### src/rtl/lsu_pkg.sv
// rtl/lsu_pkg.sv - shared types and constants for the load/store unit.
// Holds the funct3 encodings, FSM states, fault causes and default MMIO window.
package lsu_pkg;

  typedef enum logic [2:0] {
    F3_B  = 3'b000,
    F3_H  = 3'b001,
    F3_W  = 3'b010,
    F3_BU = 3'b100,
    F3_HU = 3'b101
  } funct3_e;

  typedef enum logic [1:0] {
    ST_IDLE  = 2'd0,
    ST_ISSUE = 2'd1,
    ST_WAIT  = 2'd2,
    ST_RESP  = 2'd3
  } state_e;

  localparam logic [1:0] CAUSE_NONE     = 2'b00;
  localparam logic [1:0] CAUSE_MISALIGN = 2'b01;
  localparam logic [1:0] CAUSE_ILLEGAL  = 2'b10;

  localparam logic [31:0] DEF_MMIO_BASE = 32'h0000_0200;
  localparam logic [31:0] DEF_MMIO_LAST = 32'h0000_0202;

endpackage

### src/rtl/lsu_align.sv
// rtl/lsu_align.sv - combinational lane steering, fault detection and load extraction.
// LSU_MMIO_LANE0_EN forces byte accesses in the MMIO window onto lane 0 and faults wider ones.
module lsu_align
  import lsu_pkg::*;
#(
  parameter logic [31:0] MMIO_BASE = DEF_MMIO_BASE,
  parameter logic [31:0] MMIO_LAST = DEF_MMIO_LAST
) (
  input  logic        we_i,
  input  logic [2:0]  funct3_i,
  input  logic [31:0] addr_i,
  input  logic [31:0] wdata_i,
  input  logic [31:0] rdata_i,
  output logic [3:0]  byteena_o,
  output logic [31:0] wdata_o,
  output logic        fault_o,
  output logic [1:0]  cause_o,
  output logic [31:0] rdata_o
);

`ifdef LSU_MMIO_LANE0_EN
  localparam bit MMIO_LANE0 = 1'b1;
`else
  localparam bit MMIO_LANE0 = 1'b0;
`endif

  logic        in_mmio;
  logic        illegal;
  logic        misalign;
  logic [1:0]  lane;
  logic [31:0] shifted;

  always_comb begin
    in_mmio = MMIO_LANE0 && (addr_i >= MMIO_BASE) && (addr_i <= MMIO_LAST);
    illegal = (funct3_i[1:0] == 2'b11) || (funct3_i == 3'b110) || (we_i && funct3_i[2]);

    case (funct3_i[1:0])
      2'b01:   misalign = addr_i[0];
      2'b10:   misalign = (addr_i[1:0] != 2'b00);
      default: misalign = 1'b0;
    endcase
    // UART registers are byte-wide only: wider accesses there are rejected
    if (in_mmio && (funct3_i[1:0] != 2'b00)) misalign = 1'b1;

    lane = in_mmio ? 2'b00 : addr_i[1:0];

    case (funct3_i[1:0])
      2'b00: begin
        byteena_o = 4'b0001 << lane;
        wdata_o   = {4{wdata_i[7:0]}};
      end
      2'b01: begin
        byteena_o = 4'b0011 << lane;
        wdata_o   = {2{wdata_i[15:0]}};
      end
      default: begin
        byteena_o = 4'b1111;
        wdata_o   = wdata_i;
      end
    endcase

    shifted = rdata_i >> {lane, 3'b000};
    case (funct3_i)
      F3_B:    rdata_o = {{24{shifted[7]}}, shifted[7:0]};
      F3_BU:   rdata_o = {24'h0, shifted[7:0]};
      F3_H:    rdata_o = {{16{shifted[15]}}, shifted[15:0]};
      F3_HU:   rdata_o = {16'h0, shifted[15:0]};
      default: rdata_o = rdata_i;
    endcase

    fault_o = illegal || misalign;
    cause_o = illegal ? CAUSE_ILLEGAL : (misalign ? CAUSE_MISALIGN : CAUSE_NONE);
  end

endmodule

### src/rtl/load_store_unit.sv
// rtl/load_store_unit.sv - load/store FSM between execute stage and MMU port.
// Optional LSU_MMIO_LANE0_EN (see lsu_align) pins MMIO byte accesses to lane 0.
module load_store_unit
  import lsu_pkg::*;
#(
  parameter int          RD_LAT    = 2,
  parameter logic [31:0] MMIO_BASE = DEF_MMIO_BASE,
  parameter logic [31:0] MMIO_LAST = DEF_MMIO_LAST
) (
  input  logic        clock,
  input  logic        RST_N,
  input  logic        req_valid,
  output logic        req_ready,
  input  logic        req_we,
  input  logic [2:0]  req_funct3,
  input  logic [31:0] req_addr,
  input  logic [31:0] req_wdata,
  output logic        resp_valid,
  output logic [31:0] resp_rdata,
  output logic        resp_fault,
  output logic [1:0]  resp_cause,
  output logic [31:0] vaddr,
  output logic [31:0] data,
  output logic [3:0]  byteena,
  output logic        memWE,
  input  logic        memWait,
  input  logic [31:0] q
);

  localparam logic [2:0] CNT_INIT = 3'(RD_LAT - 1);

  state_e      state_q, state_d;
  logic        we_q, we_d;
  logic [2:0]  f3_q, f3_d;
  logic [31:0] addr_q, addr_d;
  logic [31:0] wdata_q, wdata_d;
  logic [31:0] rdata_q, rdata_d;
  logic [2:0]  cnt_q, cnt_d;
  logic        fault_q, fault_d;
  logic [1:0]  cause_q, cause_d;

  logic        in_idle, in_issue;
  logic [3:0]  al_be;
  logic [31:0] al_data, al_rdata;
  logic        al_fault;
  logic [1:0]  al_cause;

  assign in_idle  = (state_q == ST_IDLE);
  assign in_issue = (state_q == ST_ISSUE);

  // One aligner serves both the live request (fault check at accept) and the latched one
  lsu_align #(
    .MMIO_BASE (MMIO_BASE),
    .MMIO_LAST (MMIO_LAST)
  ) u_align (
    .we_i      (in_idle ? req_we     : we_q),
    .funct3_i  (in_idle ? req_funct3 : f3_q),
    .addr_i    (in_idle ? req_addr   : addr_q),
    .wdata_i   (in_idle ? req_wdata  : wdata_q),
    .rdata_i   (q),
    .byteena_o (al_be),
    .wdata_o   (al_data),
    .fault_o   (al_fault),
    .cause_o   (al_cause),
    .rdata_o   (al_rdata)
  );

  always_ff @(posedge clock or negedge RST_N) begin
    if (!RST_N) begin
      state_q <= ST_IDLE;
      we_q    <= 1'b0;
      f3_q    <= 3'b000;
      addr_q  <= 32'h0;
      wdata_q <= 32'h0;
      rdata_q <= 32'h0;
      cnt_q   <= 3'd0;
      fault_q <= 1'b0;
      cause_q <= CAUSE_NONE;
    end else begin
      state_q <= state_d;
      we_q    <= we_d;
      f3_q    <= f3_d;
      addr_q  <= addr_d;
      wdata_q <= wdata_d;
      rdata_q <= rdata_d;
      cnt_q   <= cnt_d;
      fault_q <= fault_d;
      cause_q <= cause_d;
    end
  end

  always_comb begin
    state_d = state_q;
    we_d    = we_q;
    f3_d    = f3_q;
    addr_d  = addr_q;
    wdata_d = wdata_q;
    rdata_d = rdata_q;
    cnt_d   = cnt_q;
    fault_d = fault_q;
    cause_d = cause_q;

    case (state_q)
      ST_IDLE: begin
        if (req_valid) begin
          we_d    = req_we;
          f3_d    = req_funct3;
          addr_d  = req_addr;
          wdata_d = req_wdata;
          rdata_d = 32'h0;
          fault_d = al_fault;
          cause_d = al_cause;
          state_d = al_fault ? ST_RESP : ST_ISSUE;
        end
      end
      ST_ISSUE: begin
        if (!memWait) begin
          cnt_d   = CNT_INIT;
          state_d = we_q ? ST_RESP : ST_WAIT;
        end
      end
      ST_WAIT: begin
        if (!memWait) begin
          if (cnt_q == 3'd0) begin
            rdata_d = al_rdata;
            state_d = ST_RESP;
          end else begin
            cnt_d = cnt_q - 3'd1;
          end
        end
      end
      default: state_d = ST_IDLE;
    endcase
  end

  assign req_ready  = in_idle & RST_N;
  assign resp_valid = (state_q == ST_RESP);
  assign resp_rdata = resp_valid ? rdata_q : 32'h0;
  assign resp_fault = resp_valid & fault_q;
  assign resp_cause = resp_valid ? cause_q : CAUSE_NONE;

  assign vaddr   = in_issue ? addr_q  : 32'h0;
  assign data    = in_issue ? al_data : 32'h0;
  assign byteena = in_issue ? al_be   : 4'h0;
  assign memWE   = in_issue & we_q;

endmodule

### config.mk
export PLATFORM = ihp-sg13g2
export DESIGN_NAME = load_store_unit
export DESIGN_NICKNAME = d
export VERILOG_FILES = /design/src/rtl/lsu_pkg.sv /design/src/rtl/lsu_align.sv /design/src/rtl/load_store_unit.sv
export SDC_FILE = /design/constraint.sdc
export NUM_CORES = 1
export LEC_CHECK = 0
export BUFFER_PORTS_ARGS = -buffer_cell sg13g2_buf_2
export CORE_MARGIN = 20
export CORE_UTILIZATION = 55
export DETAILED_ROUTE_END_ITERATION = 6
export PLACE_DENSITY = 0.83
export SLEW_MARGIN = 30
export SYNTH_ARGS = -nofsm -noshare
export SYNTH_HDL_FRONTEND = slang
export SYNTH_SLANG_ARGS = --single-unit
### constraint.sdc
create_clock -name clock -period 3.9 [get_ports clock]
set_input_delay 0.975 -clock clock [delete_from_list [all_inputs] [get_ports clock]]
set_output_delay 0.975 -clock clock [all_outputs]
set_load 0.02 [all_outputs]
==> flow_summary.ini <==
[layout]
diodes = 0
final_layout_size_suffix_gt1_frac = 0.256
ff_latch_area_um2 = 5290
area.growth.synth_to_final_pct = 25.6
fin_nets = 993
multi_input_area_um2 = 4960
fin_util = 0.712
num-fill-cells = 846

[global_routing]
grt_usage = 0.111
grt_pass1_vias = 5634
metal4_usage = 0.000848
grt_pass1_wl_mm = 40.1
antenna_found_initial = 0
overflow = 0
grtUsagemetal3 = 0.172
use_metal2 = 0.284
gr-max-usage-layer = Metal2
grt_max_degree = 17

[clock_tree]
ctsHoldBuffers = 0
cts_setup_buffers = 0
clk_path_buf_depth = 2
cts.repair.resized = 0
cts_sinks = 108
insertion_delay_ns = 0.30
htree_levels = 4
cts_inserted_buffers = 17
clkSlewWorstSetupHoldPaths_ns = 0.03
tritoncts = built
cts_root_buf = buf_8

[placement]
numPortBuffers = 209
gp_congestion = 0.584
dp_hpwl_mm = 22.1
post-place-ws_ns = 0.978

[routing]
wl_per_cell_um = 30.4
drtIter0Drc = 369
detail-route-antenna-nets = 0
wl_mm = 27.1
drt_pass1_iterations = 5
via_count = 5717
viasPerCell = 6.42
drc = 0

[logic_synthesis]
ys.flop_type = dfrbpq_1
synth_cells = 640
synthTopCellsByCount = dfrbpq_1, nand2_1, and2_1
yosysSeqAreaShare = 0.492
synth-seq-cells = 108
synth_top_area_share = 0.492
yosysMostFrequentCell = dfrbpq_1
avgSynthCellArea_um2 = 16.8
ys_types = 25
synth_area_leaders = dfrbpq_1, mux2_1, and2_1, nand2_1, a21oi_1
syn-cell-area_um2 = 10800
yosysTopAreaCell = dfrbpq_1
syn-num-nets = 744
synth_warnings = 1

[pwr]
p_leak_nw = 451
vdd_drop_max_uv = 6460
fin_total_pwr_w = 0.00530
power_density_nw_per_um2 = 392

[setup_path]
end_kind = output port
criticalPathCategory = register to output port
cp.required_ns = 2.92
cp_max_fo = 8
cp-start-kind = register
arrival_ns = 2.02

[floorplan]
start_util = 0.566
die_y_um = 180
ios = 210
num_rows = 36
well_tap_count = 0
die-area_um2 = 32400
core_area_um2 = 19000
fp.dieW_um = 180

[timing]
relSlewSlack = 0.826
fin_ws_ns = 0.905
max_slew.worst_pin.slew_ns = 0.437
setup_tns_ns = 0
finClkSkew_ns = 0.00912
fanout_violations = 1
rsz0062_at_grt = false
finalSetupViolations = 0
post-route-period-util = 0.768
hold_slack_ns = 0.293
period_needed_ns = 3.00
maxSlewViolCount = 0
fmax_mhz = 334
final_hold_viol_count = 0

[flow_run]
maxCapViolations = 0

[hold_path]
hold_path_class = register to register

[status]
status = complete, but fails checks
violations = fanout limit
-- logic make-up after synthesis --
| logic type | after synthesis | synth area share |
|---|---|---|
| muxes | 84 | 0.143 |
| and+or+nand+nor | 244 | 0.188 |
| DFF | 108 | 0.492 |
| AOI/OAI and AO/OA | 139 | 0.128 |
| buffers and inverters | 65 | 0.0482 |
-- layout by cell type, fill, tap and decap left out, types with 8 or more instances in the layout --
master    count
o21ai_1      37
a21oi_1      57
mux2_1       83
buf_2       209
and2_1       90
nand2b_1      9
a221oi_1      8
buf_1        79
a22oi_1      32
inv_1        11
nand2_1      95
buf_16       16
dfrbpq_1    108
nor2_1       12
nand3_1      22
-- path summary, 6_finish.rpt --
check | from | to | slack (ns) | cells after the start
max | state_q[0]$_DFFE_PN0P_ | data[10] | 0.90 | 8
min | cause_q[0]$_DFFE_PN0P_ | cause_q[0]$_DFFE_PN0P_ | 0.29 | 2
max reg2reg | state_q[1]$_DFFE_PN0P_ | rdata_q[18]$_DFFE_PN0P_ | 1.86 | 10
min reg2reg | cause_q[0]$_DFFE_PN0P_ | cause_q[0]$_DFFE_PN0P_ | 0.29 | 2
max in group asynchronous | RST_N | addr_q[22]$_DFFE_PN0P_ | 2.04 | 5
min in group asynchronous | RST_N | cnt_q[2]$_DFFE_PN0P_ | 1.07 | 2
-- metrics by stage --
step / std cells / instance area [µm²]
final: 891 / 13500
after global placement: 870 / 12800
after detailed placement: 870 / 12800
after CTS: 891 / 13500
after floorplan: 640 / 10800
after global routing: 891 / 13500
-- area by class of cell --
class                      count  area share
timing repair buffer         288       0.183
multi-input combinational    467       0.366
clock buffer                  17      0.0554
clock inverter                 4     0.00161
inverter                       7     0.00282
sequential                   108       0.391
-- state kept, by name, indices dropped and copies added (netlist names) --
name / cells
f3_q: 3
state_q: 2
wdata_q: 32
cnt_q: 3
cause_q: 2
fault_q: 1
rdata_q: 32
addr_q: 32
we_q: 1
-- metal layers --
layer | wire (µm) | vias up
Metal1 | - | 2788
Metal2 | 13300 | 2655
Metal3 | 12100 | 263
Metal4 | 1530 | 11
Metal5 | 47 | -
-- power breakdown --
part	switching, W	internal, W
Clock	0.000314	0.000617
Sequential	0.000223	0.00221
Combinational	0.00108	0.000850
-- critical path: stages, from the launching register on --
cell and delay [ns]:
dfrbpq_1 0.24, or2_1 0.19, buf_1 0.18, buf_1 0.26, a21o_1 0.29, buf_1 0.21, nand2_1 0.09, a21oi_1 0.12
buf_2 0.14
Power figures use the tool's default switching activity.
